[config.mk]
export PLATFORM = asap7
export DESIGN_NAME = bank_loader
export DESIGN_NICKNAME = d
export VERILOG_FILES = /design/src/rtl/bank_loader.sv
export SDC_FILE = /design/constraint.sdc
export NUM_CORES = 1
export LEC_CHECK = 0
export BUFFER_PORTS_ARGS = -buffer_cell BUFx2_ASAP7_75t_R
export CORE_ASPECT_RATIO = 1.25
export CORE_MARGIN = 2
export CORE_UTILIZATION = 53
export CORNER = WC
export CTS_CLUSTER_SIZE = 28
export DETAILED_ROUTE_END_ITERATION = 10
export PLACE_DENSITY = 0.78
export SETUP_SLACK_MARGIN = 2.0
export SYNTH_ARGS = -nofsm -noshare
export SYNTH_HDL_FRONTEND = slang
export SYNTH_SLANG_ARGS = --single-unit
[constraint.sdc]
# times in ps, capacitances in fF
create_clock -name clk -period 1390 [get_ports clk]
set_input_delay 208.5 -clock clk [delete_from_list [all_inputs] [get_ports clk]]
set_output_delay 208.5 -clock clk [all_outputs]
set_load 0.5 [all_outputs]
[src/rtl/bank_loader.sv]
// Streams words from a valid/ready source into ram_num RAM banks, round-robin by bank, then by address.
// Optional sticky stray-data flag (ovf) is built only when BANK_LOADER_OVF_EN is defined.
module bank_loader #(
    parameter int unsigned ram_num = 10,
    parameter int unsigned width   = 16,
    parameter int unsigned address = 10
) (
    input  logic                 clk,
    input  logic                 rst,
    input  logic                 start,
    input  logic                 abort,
    input  logic [address:0]     fill_len,
    input  logic                 s_valid,
    output logic                 s_ready,
    input  logic [width-1:0]     s_data,
    output logic [ram_num-1:0]   ena,
    output logic [ram_num-1:0]   wea,
    output logic [address-1:0]   addra [0:ram_num-1],
    output logic [width-1:0]     dina  [0:ram_num-1],
    output logic                 busy,
    output logic                 done,
    output logic                 ovf
);
    localparam int unsigned BankW = (ram_num > 1) ? $clog2(ram_num) : 1;
    localparam int unsigned LenW  = address + 1;

    typedef enum logic [1:0] {StIdle, StLoad, StDone} state_e;

    state_e              state_q, state_d;
    logic [LenW-1:0]     len_q, len_d;
    logic [BankW-1:0]    bank_q, bank_d;
    logic [address-1:0]  addr_q, addr_d;
    logic [ram_num-1:0]  wen_q;
    logic                hs;
    logic                bank_wrap;
    logic                last;

    assign s_ready   = (state_q == StLoad);
    assign busy      = (state_q == StLoad);
    assign done      = (state_q == StDone);
    assign hs        = s_valid & s_ready;
    assign bank_wrap = (bank_q == BankW'(ram_num - 1));
    // Final word of the fill: last bank at the last address row.
    assign last      = bank_wrap && ({1'b0, addr_q} == (len_q - LenW'(1)));

    always_comb begin
        state_d = state_q;
        len_d   = len_q;
        bank_d  = bank_q;
        addr_d  = addr_q;
        unique case (state_q)
            StIdle: begin
                if (start) begin
                    if (fill_len != '0) begin
                        state_d = StLoad;
                        len_d   = fill_len;
                        bank_d  = '0;
                        addr_d  = '0;
                    end else begin
                        state_d = StDone;
                    end
                end
            end
            StLoad: begin
                if (hs) begin
                    if (bank_wrap) begin
                        bank_d = '0;
                        addr_d = addr_q + address'(1);
                    end else begin
                        bank_d = bank_q + BankW'(1);
                    end
                end
                if (abort) begin
                    state_d = StIdle;
                end else if (hs && last) begin
                    state_d = StDone;
                end
            end
            StDone: state_d = StIdle;
            default: state_d = StIdle;
        endcase
    end

    always_ff @(posedge clk or negedge rst) begin
        if (!rst) begin
            state_q <= StIdle;
            len_q   <= '0;
            bank_q  <= '0;
            addr_q  <= '0;
        end else begin
            state_q <= state_d;
            len_q   <= len_d;
            bank_q  <= bank_d;
            addr_q  <= addr_d;
        end
    end

    // Registered write port: unselected banks keep their last address/data.
    always_ff @(posedge clk or negedge rst) begin
        if (!rst) begin
            wen_q <= '0;
            for (int unsigned i = 0; i < ram_num; i++) begin
                addra[i] <= '0;
                dina[i]  <= '0;
            end
        end else begin
            wen_q <= '0;
            if (hs) begin
                wen_q[bank_q] <= 1'b1;
                addra[bank_q] <= addr_q;
                dina[bank_q]  <= s_data;
            end
        end
    end

    assign ena = wen_q;
    assign wea = wen_q;

`ifdef BANK_LOADER_OVF_EN
    logic ovf_q;

    // An accepted start clears the flag even if s_valid is high in that cycle.
    always_ff @(posedge clk or negedge rst) begin
        if (!rst) begin
            ovf_q <= 1'b0;
        end else if ((state_q == StIdle) && start) begin
            ovf_q <= 1'b0;
        end else if (s_valid && (state_q != StLoad)) begin
            ovf_q <= 1'b1;
        end
    end

    assign ovf = ovf_q;
`else
    assign ovf = 1'b0;
`endif

endmodule

[asap7_excerpts/config.mk]
# Some lines of asap7/config.mk
# The design's config.mk overrides what is set with ?=.
export DONT_USE_CELLS          = *x1p*_ASAP7* *xp*_ASAP7*
export DONT_USE_CELLS          += SDF* ICG*
export MIN_ROUTING_LAYER       ?= M2
export MIN_CLK_ROUTING_LAYER   ?= M4
export MAX_ROUTING_LAYER       ?= M7
[asap7_excerpts/tech.lef]
# Some lines of asap7/lef/asap7_tech_1x_201209.lef
LAYER M1
  TYPE ROUTING ;
  DIRECTION VERTICAL ;
  PITCH 0.036 ;
  WIDTH 0.018 ;
END M1
LAYER M2
  TYPE ROUTING ;
  DIRECTION HORIZONTAL ;
  WIDTH 0.018 ;
  PITCH 0.045 0.036 ;
END M2
LAYER M3
  TYPE ROUTING ;
  DIRECTION VERTICAL ;
  PITCH 0.036 ;
  WIDTH 0.018 ;
END M3
LAYER M4
  TYPE ROUTING ;
  DIRECTION HORIZONTAL ;
  PITCH 0.048 ;
  WIDTH 0.024 ;
END M4
LAYER M5
  TYPE ROUTING ;
  DIRECTION VERTICAL ;
  PITCH 0.048 ;
  WIDTH 0.024 ;
END M5
LAYER M6
  TYPE ROUTING ;
  DIRECTION HORIZONTAL ;
  PITCH 0.064 ;
  WIDTH 0.032 ;
END M6
LAYER M7
  TYPE ROUTING ;
  DIRECTION VERTICAL ;
  PITCH 0.064 ;
  WIDTH 0.032 ;
  TYPE ROUTING ;
  DIRECTION VERTICAL ;
END M7
# Some lines of asap7/lef/asap7sc7p5t_28_R_1x_220121a.lef
SITE asap7sc7p5t
  CLASS CORE ;
  SIZE 0.054 BY 0.270 ;
END asap7sc7p5t
[asap7_excerpts/setRC.tcl]
# Some lines of asap7/setRC.tcl
# Resistance in kohm and capacitance in fF, per um of wire. Final timing uses extracted values instead.
set_layer_rc -layer M2 -resistance 4.62311E-02 -capacitance 1.84542E-01
set_layer_rc -layer M3 -resistance 3.63251E-02 -capacitance 1.53955E-01
set_layer_rc -layer M4 -resistance 2.03083E-02 -capacitance 1.89434E-01
set_layer_rc -layer M5 -resistance 1.93005E-02 -capacitance 1.71593E-01
set_layer_rc -layer M6 -resistance 1.18619E-02 -capacitance 1.76146E-01
set_layer_rc -layer M7 -resistance 1.25311E-02 -capacitance 1.47030E-01
set_wire_rc -signal -resistance 3.23151E-02 -capacitance 1.73323E-01
set_wire_rc -clock -resistance 5.13971E-02 -capacitance 1.44549E-01
[asap7_excerpts/cells.lib]
/* Parts of the Liberty data used for synthesis and timing (excerpt, values as in the source).
   Cells: for some kinds of gate, the type with the most total area after synthesis of the first
   run. Some cells of the worst setup path after synthesis of the first run are included. Delay
   tables are given for some arcs of that path. The other tables are samples, cut to their first
   index points. Units and nominal conditions, the same in each file, are given once. Other cells,
   attributes and tables are omitted. */
/* asap7/lib/NLDM/asap7sc7p5t_AO_RVT_SS_nldm_211120.lib.gz */
library (asap7sc7p5t_AO_RVT_SS_nldm_211120) {
  delay_model : table_lookup;
  capacitive_load_unit (1,ff);
  leakage_power_unit : "1pW";
  time_unit : "1ps";
  voltage_unit : "1V";
  nom_temperature : 100;
  nom_voltage : 0.63;
  operating_conditions (PVT_0P63V_100C) {
    process : 1;
    temperature : 100;
    voltage : 0.63;
  }
  power_lut_template (power_template_7x7_x1) {
    variable_1 : input_transition_time;
    variable_2 : total_output_net_capacitance;
  }
  cell (AO21x1_ASAP7_75t_R) {
    area : 0.08748;
    leakage_power () {
      value : 1595.57;
    }
    pin (Y) {
      direction : output;
      function : "(A1 * A2) + (B)";
      internal_power () {
        related_pin : "B";
        when : "(!A1 * !A2)";
        rise_power (power_template_7x7_x1) {
          index_1 ("5, 10, 20");
          index_2 ("0.72, 1.44");
          values ( \
            "0.0825674, 0.085276", \
            "0.0801757, 0.0829891", \
            "0.0757783, 0.0782676" \
          );
        }
      }
    }
    pin (A1) {
      direction : input;
      capacitance : 0.514506;
    }
    pin (A2) {
      direction : input;
      capacitance : 0.528252;
    }
    pin (B) {
      direction : input;
      capacitance : 0.529141;
    }
  }
}
/* asap7/lib/NLDM/asap7sc7p5t_INVBUF_RVT_SS_nldm_220122.lib.gz */
library (asap7sc7p5t_INVBUF_RVT_SS_nldm_211120) {
  lu_table_template (delay_template_7x7_x1) {
    variable_1 : input_net_transition;
    variable_2 : total_output_net_capacitance;
  }
  cell (BUFx6f_ASAP7_75t_R) {
    area : 0.1458;
    pin (Y) {
      direction : output;
      function : "A";
      timing () {
        related_pin : "A";
        timing_sense : positive_unate;
        timing_type : combinational;
        cell_rise (delay_template_7x7_x1) {
          index_1 ("5, 10, 20, 40, 80, 160, 320");
          index_2 ("2.88, 5.76, 11.52, 23.04, 46.08, 92.16, 184.32");
          values ( \
            "20.5335, 24.3213, 31.0418, 43.7513, 68.6791, 118.332, 217.476", \
            "22.4354, 26.2877, 32.9521, 45.683, 70.6435, 120.283, 219.439", \
            "26.0903, 29.8465, 36.5101, 49.2132, 74.2049, 123.891, 223.056", \
            "32.6793, 36.4116, 43.1712, 55.8653, 80.8319, 130.511, 229.672", \
            "41.9632, 45.89, 52.7456, 65.4894, 90.5078, 140.126, 239.295", \
            "55.0518, 59.2984, 66.3618, 79.146, 104.113, 153.693, 252.871", \
            "72.2747, 77.3622, 84.9622, 97.9026, 122.668, 172.183, 271.924" \
          );
        }
      }
    }
    pin (A) {
      direction : input;
      capacitance : 1.11924;
    }
  }
  cell (INVx1_ASAP7_75t_R) {
    area : 0.04374;
    leakage_power () {
      value : 707.158;
    }
    pin (Y) {
      direction : output;
      function : "!A";
    }
    pin (A) {
      direction : input;
      capacitance : 0.578766;
    }
  }
}
/* asap7/lib/NLDM/asap7sc7p5t_OA_RVT_SS_nldm_211120.lib.gz */
library (asap7sc7p5t_OA_RVT_SS_nldm_211120) {
  cell (OA21x2_ASAP7_75t_R) {
    area : 0.10206;
    leakage_power () {
      value : 2495.68;
    }
    pin (Y) {
      direction : output;
      function : "(A1 * B) + (A2 * B)";
    }
    pin (A1) {
      direction : input;
      capacitance : 0.513005;
    }
    pin (A2) {
      direction : input;
      capacitance : 0.542924;
    }
    pin (B) {
      direction : input;
      capacitance : 0.531608;
    }
  }
}
/* asap7/lib/NLDM/asap7sc7p5t_SEQ_RVT_SS_nldm_220123.lib */
library (asap7sc7p5t_SEQ_RVT_SS_nldm_220123) {
  power_lut_template (passive_power_template_7x1) {
    variable_1 : input_transition_time;
  }
  cell (DFFASRHQNx1_ASAP7_75t_R) {
    area : 0.37908;
    leakage_power () {
      value : 4004.39;
    }
    pin (QN) {
      direction : output;
      function : "IQN";
    }
    pin (CLK) {
      direction : input;
      capacitance : 0.433982;
      internal_power () {
        when : "(!D * !RESETN * !SETN * !QN)";
        rise_power (passive_power_template_7x1) {
          index_1 ("5, 10");
          values ( \
            "0.212268, 0.210696" \
          );
        }
      }
    }
    pin (D) {
      direction : input;
      capacitance : 0.527811;
    }
    pin (RESETN) {
      direction : input;
      capacitance : 0.704025;
    }
    pin (SETN) {
      direction : input;
      capacitance : 1.02641;
    }
    ff (IQN,IQNN) {
      clear : "!SETN";
      clocked_on : "CLK";
      next_state : "!D";
      preset : "!RESETN";
    }
  }
}
/* asap7/lib/NLDM/asap7sc7p5t_SIMPLE_RVT_SS_nldm_211120.lib.gz */
library (asap7sc7p5t_SIMPLE_RVT_SS_nldm_211120) {
  lu_table_template (delay_template_7x7_x1) {
    variable_1 : input_net_transition;
    variable_2 : total_output_net_capacitance;
  }
  cell (AND2x4_ASAP7_75t_R) {
    area : 0.1458;
    pin (Y) {
      direction : output;
      function : "(A * B)";
      timing () {
        related_pin : "B";
        timing_sense : positive_unate;
        timing_type : combinational;
        cell_fall (delay_template_7x7_x1) {
          index_1 ("5, 10, 20, 40, 80, 160, 320");
          index_2 ("2.88, 5.76, 11.52, 23.04, 46.08, 92.16, 184.32");
          values ( \
            "27.274, 31.8126, 39.748, 54.1699, 82.3439, 138.339, 250.042", \
            "28.8199, 33.4569, 41.3343, 55.7993, 83.9422, 139.936, 251.659", \
            "32.4194, 37.0414, 44.9391, 59.4154, 87.6378, 143.589, 255.31", \
            "39.4953, 43.9945, 51.88, 66.2392, 94.3813, 150.322, 262.038", \
            "50.3322, 55.2363, 63.3995, 77.981, 106.042, 161.738, 273.452", \
            "64.9086, 70.3989, 78.9589, 93.7569, 122.221, 178.089, 289.758", \
            "84.5638, 90.6354, 99.9345, 115.356, 143.649, 199.659, 311.316" \
          );
        }
      }
    }
    pin (A) {
      direction : input;
      capacitance : 0.952813;
    }
    pin (B) {
      direction : input;
      capacitance : 0.914873;
    }
  }
  cell (AND3x1_ASAP7_75t_R) {
    area : 0.08748;
    leakage_power () {
      value : 1507.8;
    }
    pin (Y) {
      direction : output;
      function : "(A * B * C)";
    }
    pin (A) {
      direction : input;
      capacitance : 0.548668;
    }
    pin (B) {
      direction : input;
      capacitance : 0.511133;
    }
    pin (C) {
      direction : input;
      capacitance : 0.510343;
    }
  }
}
# The excerpt's cells in the synthesized netlist of the first run

Instances and area:

| library cell                  | count | total area (µm²) |
|---|---|---|
| DFFASRHQNx1                   | 297   | 112.587 |
| AO21x1                        | 207   | 18.108 |
| INVx1                         | 303   | 13.253 |
| AND3x1                        | 129   | 11.285 |
| OA21x2                        | 100   | 10.206 |
| AND2x4                        | 19    | 2.770 |
| BUFx6f                        | 11    | 1.604 |
| types not in the excerpt (31) | 315   | 28.985 |
| total                         | 1381  | 198.798 |

# Slew, load and delay along the worst setup path after synthesis of the first run

Ideal clock, no wire load.

Path type: in2reg
Arrival at the input port: 208.5 ps

Arcs:

| library cell | pins  | edge in and out | input transition (ps) | fanout | load (fF) | arc delay (ps) |
|---|---|---|---|---|---|---|
| OR4x1        | D->Y  | fall->fall      | 0.0                   | 1      | 0.47      | 53.7 |
| OR5x1        | E->Y  | fall->fall      | 19.7                  | 4      | 2.88      | 91.9 |
| AND2x4       | B->Y  | fall->fall      | 49.0                  | 7      | 5.80      | 46.6 |
| OAI22x1      | B1->Y | fall->rise      | 22.6                  | 2      | 1.64      | 28.0 |
| BUFx6f       | A->Y  | rise->rise      | 43.4                  | 10     | 5.63      | 37.0 |
| AO21x1       | B->Y  | rise->rise      | 20.4                  | 1      | 0.42      | 23.0 |
| AO32x1       | B1->Y | rise->rise      | 13.9                  | 1      | 0.59      | 34.6 |
| BUFx3        | A->Y  | rise->rise      | 21.3                  | 1      | 0.53      | 25.2 |

Arrival time: 548.6 ps
Required time: 1357.0 ps
Slack: 808.5 ps

==> flow_summary.toml, run 1 <==
[cells_and_area]
drive_gt1_frac = 0.282
fin_util = 0.647
num_antenna_cells = 0
area_delta_synth_final_pct = 19.5
final_common_cell = "BUFx2"
n_fill_cell = 1972
layout.nets = 1942
final_cell_mix = "BUFx2, INVx1, DFFASRHQNx1, TIEHIx1, AO21x1"

[synth]
ys_warn_count = 1
ys_ff_latch = 297
ys_types = 38
synth_area_leaders = "DFFASRHQNx1, AO21x1, INVx1"
synthXorXnorAreaFrac = 0.00814
syn_area_sq_um = 199
async_flop_share = 1.00
yosys.area.top_type = "DFFASRHQNx1"
post_synth.cell_area_avg_sq_um = 0.144
synth_comb_area_leader = "compound AO/OA/AOI/OAI gates"
synth_compound_area_frac = 0.172
yosysTopAreaCellShare = 0.566
synthAdderAreaFrac = 0
synth_ff_type = "DFFASRHQNx1"
synthSimpleGateAreaFrac = 0.136
netlist_instances = 1381
synth-seq-area-share = 0.566

[sta]
min_period_ps = 763
skew_ps = 13.7
final.period_utilization = 0.549
fin_hold_ws_ps = 85.6
fin_ws_ps = 627
finalMaxSlewViolations = 0
final_hold_viol_count = 0
max_slew.worst_pin.slew_ps = 283
relSlewSlack = 0.117
rsz0062_at_grt = "no"
max_freq_ghz = 1.31
fin_setup_tns_ps = 0
setup_viol = 0

[routing]
route.m4.wl_microns = 743
wirelength_mm = 5.12
vias = 14380
routedWlPerCell_microns = 2.47
wirelength_m2_mm = 1.66
drt.antenna.violating_nets = 0
first_iter_violations = 492
firstDrtPassIters = 4
viasPerCell = 6.92
drc = 0
wl_m3_mm = 2.56

[global_routing]
grt_pass1_vias = 12601
grt_max_degree = 96
grt_pass1_wl_mm = 7.60
grtUsageTotal = 0.109
grt.overflow.total = 0

[critical_path]
cp.arrival_ps = 849
startpoint = "state_q[0]"
slowest_delay_ps = 123
crit_path_top_delay_cell = "OR3x1"
crit_chain = "INVx2 -> AND3x4 -> AND3x1 -> BUFx5 -> INVx1 -> OR3x1 -> INVx6 -> AND2x2 -> AO21x1"
cp_top_family = "simple AND/OR/NAND/NOR gates"
required_ps = 1476
crit_fanout = 73
r2r-start = "state_q[0]"
cp-start-kind = "flip-flop"
path_buf_inv = 4
critPathCaptureType = "flip-flop"
critPathKind = "reg -> reg"

[cts]
cts_setup_buffers = 0
cts_tree = "built"
clockRootBuffer = "BUFx8"
clkTransAtPathRegs_ps = 23
cts_buffers = 17
clk_latency_ps = 123
cts_resized = 0
ctsHtreeMaxLevel = 1
cts_hold_buf = 0
clk_path_buf_depth = 3
numClockSinks = 297

[floorplan]
initial_utilization = 0.541
chipHeight_microns = 25.7
die_width_microns = 21.3
ios = 316
core-area_sq_um = 367
die_area_sq_um = 547
rows = 79

[outcome]
outcome = "finished clean"

[flow_run]
drv_cap = 0

[place]
gp_congestion = 0.594
dp_hpwl_mm = 3.73
place_ws_ps = 566
portBuffers = 314

[min_path]
hp-start = "addra[2]"
hp-class = "reg -> reg"

[pwr]
p_leak_nw = 2500
pwr-share-seq = 0.413
power_density_nw_per_um2 = 2750
p_total_uw = 654
switching_power_uw = 205
swShare = 0.314
internal-power_uw = 446
vdd_drop_max_mv = 1.19
comb_power_share = 0.370
p_clk_frac = 0.217
synth_stat cells, drive strengths merged (3+ instances only):
master and instances:
AO21 225, OR2 3, DFFASRHQN 297, INV 307, AO32 9, AND4 7, AND3 130, NOR2 27
XOR2 5, XNOR2 5, AND2 43, BUF 117, NAND2 64, OR3 9, AOI21 11, OR4 5
OA21 100, OAI21 9
logic make-up (layout without fill, tap and decap cells):
group | after synthesis | in the layout
AO/OA/AOI/OAI | 358 | 358
XOR/XNOR | 10 | 10
buffers and inverters | 424 | 667
flip-flops | 297 | 297
other | 2 | 298
AND/OR/NAND/NOR | 290 | 290
flip-flops by register name, indices dropped and copies added (netlist names):
register,cells
ena,10
addra,100
state_q,2
addr_q,10
len_q,11
dina,160
bank_q,4
cell type report:
cell class	instances	area, sq um	share of cell area
Clock inverter	1	0.0729	0.000307
Timing Repair Buffer	331	24.4	0.103
Sequential cell	297	113	0.474
Multi-Input combinational cell	658	62.7	0.264
Tap cell	158	4.61	0.0194
Tie cell	298	13.0	0.0549
Inverter	307	13.6	0.0572
Clock buffer	28	6.62	0.0279
power groups by stage:
stage                     clock network, mW  registers, mW  logic (mW)
final                                 0.142          0.270       0.242
after global routing                  0.148          0.273       0.256
after CTS                             0.142          0.270       0.244
after detailed placement                  0          0.274       0.243
after global placement                    0          0.273       0.241
after floorplan                           0          0.270       0.153
path summary, 6_finish.rpt:
path                              to  slack (ps)  cells past startpoint
max                         dina[52]         627                      9
min                         addra[2]          86                      1
max reg2reg                 dina[52]         627                      9
min reg2reg                 addra[2]          86                      1
max in group asynchronous  dina[148]         900                      3
min in group asynchronous   dina[48]         110                      1
worst reg2reg max path: cells and delay by family (launching register included):
| kind | cells | stage delay, ps |
|---|---|---|
| buffers and inverters | 4 | 276 |
| AOI/OAI and AO/OA | 1 | 25 |
| and+or+nand+nor | 4 | 317 |
| DFF | 1 | 113 |
metal layers:
layer	vias to the layer above	share of wire	GRT usage
M5	0	0.030	0.0211
M2	7902	0.32	0.242
M7	-	0	0
M3	1255	0.50	0.230
M4	193	0.15	0.0389
M6	0	0	0
M1	5030	-	-
through the flow:
step,instances,cell area [sq um]
after floorplan,1677,212
after global placement,2049,231
after detailed placement,2049,231
after CTS,2078,238
after global routing,2078,238
final,2078,238
Power figures use the tool's default switching activity.
==> run 2: changes to the inputs <==
==> constraint.sdc (replaced) <==
# times in ps, capacitances in fF
create_clock -name clk -period 790 [get_ports clk]
set_input_delay 118.5 -clock clk [delete_from_list [all_inputs] [get_ports clk]]
set_output_delay 118.5 -clock clk [all_outputs]
set_load 0.5 [all_outputs]
==> flow_summary.toml, run 2 (synthesis gave the netlist of run 1 again) <==
[pwr]
p_leak_nw = 2500
vdd_drop_max_mv = 2.07
power_density_nw_per_um2 = 4810
p_total_mw = 1.15

[place]
dp_hpwl_mm = 3.71
placed_cells = 2051
portBuffers = 314
gp_congestion = 0.590
place_ws_ps = 154
placed_area_sq_um = 231

[cells_and_area]
layout.nets = 1944
area_delta_synth_final_pct = 19.7
fin_cells = 2081
drive_gt1_frac = 0.283
reg_top3 = "dina: 160 flops, addra: 100 flops, len_q: 11 flops"
largest_register = "dina"
final_cell_mix = "BUFx2, INVx1, DFFASRHQNx1, TIEHIx1, AO21x1"
largest_register_ffs = 160
stdcell_area_sq_um = 238
final_common_cell = "BUFx2"
num_antenna_cells = 0
fin_util = 0.647

[routing]
vias = 14357
firstDrtPassIters = 4
drt.antenna.violating_nets = 0
drc = 0
wirelength_mm = 5.13
routedWlPerCell_microns = 2.47
viasPerCell = 6.90
first_iter_violations = 473

[critical_path]
crit_top_cell = "NAND2x1"
crit_chain = "INVx2 -> AND3x4 -> AND3x1 -> BUFx6f -> NAND2x1 -> INVx1 -> NAND2x1 -> OA21x2"
cp.arrival_ps = 763
critPathKind = "reg -> reg"
r2r_slack_ps = 116
critPathCaptureType = "flip-flop"
crit_path_top_delay_cell = "NAND2x1"
r2r-start = "state_q[0]"
r2r-end = "addra[61]"
reg2reg_depth = 8
path_buf_inv = 3
required_ps = 879
cp-start-kind = "flip-flop"
slowest_delay_ps = 128
crit_fanout = 72
cp_top_family = "simple AND/OR/NAND/NOR gates"

[floorplan]
die_width_microns = 21.3
core-area_sq_um = 367
chipHeight_microns = 25.7
ios = 316
die_area_sq_um = 547
initial_utilization = 0.541
rows = 79

[sta]
setup_viol = 0
max_freq_ghz = 1.48
rsz0062_at_grt = "no"
final_hold_viol_count = 0
relSlewSlack = -0.0704
max_slew.worst_pin.slew_ps = 343
fin_setup_tns_ps = 0
min_period_ps = 674
fin_hold_ws_ps = 4.27
fin_ws_ps = 116
final.period_utilization = 0.854
skew_ps = 12.8
finalMaxSlewViolations = 37

[cts]
cts_buffers = 17
cts_resized = 0
ctsHtreeMaxLevel = 1
clkTransAtPathRegs_ps = 27
numClockSinks = 297
clk_path_buf_depth = 3
clk_latency_ps = 125
clockRootBuffer = "BUFx8"
cts_hold_buf = 0
cts_setup_buffers = 0
cts_tree = "built"

[min_path]
hp-class = "in -> async"

[outcome]
outcome = "complete, but fails checks"
violations = "max-slew violations"

[global_routing]
grt.overflow.total = 0
grt_pass1_vias = 12635
grtUsageTotal = 0.110
grt_pass1_wl_mm = 7.67
grt_max_degree = 90

[flow_run]
drv_cap = 0
## run 2: worst max-delay path by stage
stage,from,slack (ps),cells past startpoint,endpoint
floorplan,fill_len[4],298,8,addr_q[7]
global placement,s_valid,156,8,addra[61]
detailed placement,s_valid,154,8,addra[61]
CTS,state_q[0],159,8,dina[127]
global route,state_q[0],116,8,addra[61]
finish,state_q[0],116,8,addra[61]
## run 2: routing by layer
metal | GRT usage | wire (microns)
M6 | 0 | 0
M4 | 0.0388 | 746
M7 | 0 | 0
M3 | 0.232 | 2580
M5 | 0.0238 | 170
M2 | 0.242 | 1640
## run 2: where the power goes
part	leakage (nW)	total [mW]	switching (mW)	internal (mW)
clock	136	0.245	0.120	0.125
combinational	1730	0.423	0.207	0.215
sequential	637	0.476	0.0400	0.436
## run 2: area by class of cell
type,count,area [sq um]
Fill cell,1976,130
Sequential cell,297,113
Multi-Input combinational cell,658,62.7
Timing Repair Buffer,333,24.7
Inverter,307,13.6
Tie cell,298,13.0
Clock buffer,23,5.89
Tap cell,158,4.61
Clock inverter,7,0.860
==> run 3: changes to the inputs <==
--- a/config.mk
+++ b/config.mk
@@ -7,12 +7,11 @@
 export LEC_CHECK = 0
 export BUFFER_PORTS_ARGS = -buffer_cell BUFx2_ASAP7_75t_R
 export CORE_ASPECT_RATIO = 1.25
-export CORE_MARGIN = 2
-export CORE_UTILIZATION = 53
+export CORE_UTILIZATION = 51
 export CORNER = WC
 export CTS_CLUSTER_SIZE = 28
 export DETAILED_ROUTE_END_ITERATION = 10
-export PLACE_DENSITY = 0.78
+export PLACE_DENSITY = 0.79
 export SETUP_SLACK_MARGIN = 2.0
 export SYNTH_ARGS = -nofsm -noshare
 export SYNTH_HDL_FRONTEND = slang
==> constraint.sdc (replaced) <==
# times in ps, capacitances in fF
create_clock -name clk -period 540 [get_ports clk]
set_input_delay 81 -clock clk [delete_from_list [all_inputs] [get_ports clk]]
set_output_delay 81 -clock clk [all_outputs]
set_load 0.5 [all_outputs]
==> flow_summary.toml, run 3 (synthesis gave the netlist of run 1 again) <==
[cts]
ctsHtreeMaxLevel = 1
clk_path_buf_depth = 3
cts_resized = 0
cts_buffers = 17
cts_tree = "built"
clk_latency_ps = 124
clkTransAtPathRegs_ps = 23
clockRootBuffer = "BUFx8"
numClockSinks = 297

[pwr]
vdd_drop_max_mv = 3.11
p_leak_nw = 2570
power_density_nw_per_um2 = 6980

[sta]
min_period_ps = 511
fin_setup_tns_ps = 0
max_slew.worst_pin.slew_ps = 193
skew_ps = 12.6
max_freq_ghz = 1.96
setup_viol = 0
finalMaxSlewViolations = 0
relSlewSlack = 0.396
final_hold_viol_count = 0
rsz0062_at_grt = "no"
final.period_utilization = 0.945

[floorplan]
rows = 81
die_width_microns = 19.7
initial_utilization = 0.516
ios = 316
core-area_sq_um = 385
die_area_sq_um = 473
chipHeight_microns = 24.1

[critical_path]
cp-start-kind = "flip-flop"
crit_fanout = 56
critPathKind = "reg -> reg"
r2r_slack_ps = 29
required_ps = 628
cp.arrival_ps = 598
critPathCaptureType = "flip-flop"

[global_routing]
grt.overflow.total = 0
grtUsageTotal = 0.121
grt_pass1_vias = 12965
grt_max_degree = 73
grt_pass1_wl_mm = 7.30

[routing]
vias = 14398
drt.antenna.violating_nets = 0
routedWlPerCell_microns = 2.28
first_iter_violations = 361
wirelength_mm = 4.85
viasPerCell = 6.78
drc = 0
firstDrtPassIters = 4

[place]
placed_cells = 2083
portBuffers = 314
dp_hpwl_mm = 3.52
placed_area_sq_um = 233
gp_congestion = 0.583

[cells_and_area]
layout.nets = 1984
drive_gt1_frac = 0.297
num_antenna_cells = 0
largest_register = "dina"
final_cell_mix = "BUFx2, INVx1, DFFASRHQNx1, TIEHIx1, AO21x1"
reg_top3 = "dina: 160 flops, addra: 100 flops, len_q: 11 flops"
final_common_cell = "BUFx2"
fin_cells = 2124
largest_register_ffs = 160
area_delta_synth_final_pct = 21.3
stdcell_area_sq_um = 241

[outcome]
outcome = "finished clean"

[flow_run]
drv_cap = 0

[min_path]
hp-class = "in -> reg"
-- run 3: cell types whose count changed in the layout (fill, tap and decap cells not counted) --
cell,change
BUFx10,+3
BUFx2,+35
BUFx3,+3
BUFx5,+2
BUFx8,-1
CKINVDCx5p33,-1
INVx11,+1
INVx3,-2
INVx4,-1
-- run 3: power by group --
part / internal [mW] / total [mW] / switching [mW] / leakage [nW]
combinational: 0.318 / 0.619 / 0.299 / 1790
clock: 0.195 / 0.370 / 0.175 / 144
sequential: 0.637 / 0.695 / 0.0568 / 637
total: 1.15 / 1.68 / 0.530 / 2570
-- run 3: path summary, 6_finish.rpt --
path / depth (start not counted) / start / to
hold / removal: 3 / fill_len[6] / len_q[6]
setup reg to reg: 7 / state_q[0] / dina[35]
max in group asynchronous: 4 / rst / dina[27]
setup / recovery: 7 / state_q[0] / dina[35]
hold reg to reg: 1 / addra[0] / addra[0]
min in group asynchronous: 3 / rst / addra[12]
-- run 3: metal layers --
metal	wire, microns	track usage	up-vias
M1	-	-	5114
M7	0	0	-
M3	2520	0.264	1186
M4	663	0.0346	187
M6	0	0	0
M2	1500	0.264	7911
M5	174	0.0284	0
-- run 3: critical path, stage by stage, from the launching register on --
cell         delay, ps
DFFASRHQNx1        100
INVx2               26
AND3x4              49
AND3x1              49
BUFx6f              68
BUFx2               86
AND3x1              52
AO21x1              26
-- run 3: through the flow --
stage	hold WS [ps]	utilization	worst slack [ps]	power, mW
global route	0.770	0.626	19.0	1.74
CTS	3.39	0.626	40.5	1.69
detailed placement	86.5	0.606	48.9	1.32
finish	6.88	0.626	29.5	1.68
global placement	85.0	0.606	51.4	1.31
floorplan	52.8	-	51.5	1.09
-- run 3: area by class of cell --
cell class	count	area [sq um]
tap	162	4.72
multi-input combinational	658	62.7
clock inverter	4	0.496
fill	2005	144
clock buffer	25	6.33
inverter	307	13.6
sequential	297	113
tie	298	13.0
timing repair buffer	373	27.7
-- run 3: repair_timing --
item,in CTS,in global routing
endpoints found under the setup margin,0,0
setup buffers,0,0
hold endpoints to repair,72,0
hold buffers,12,0
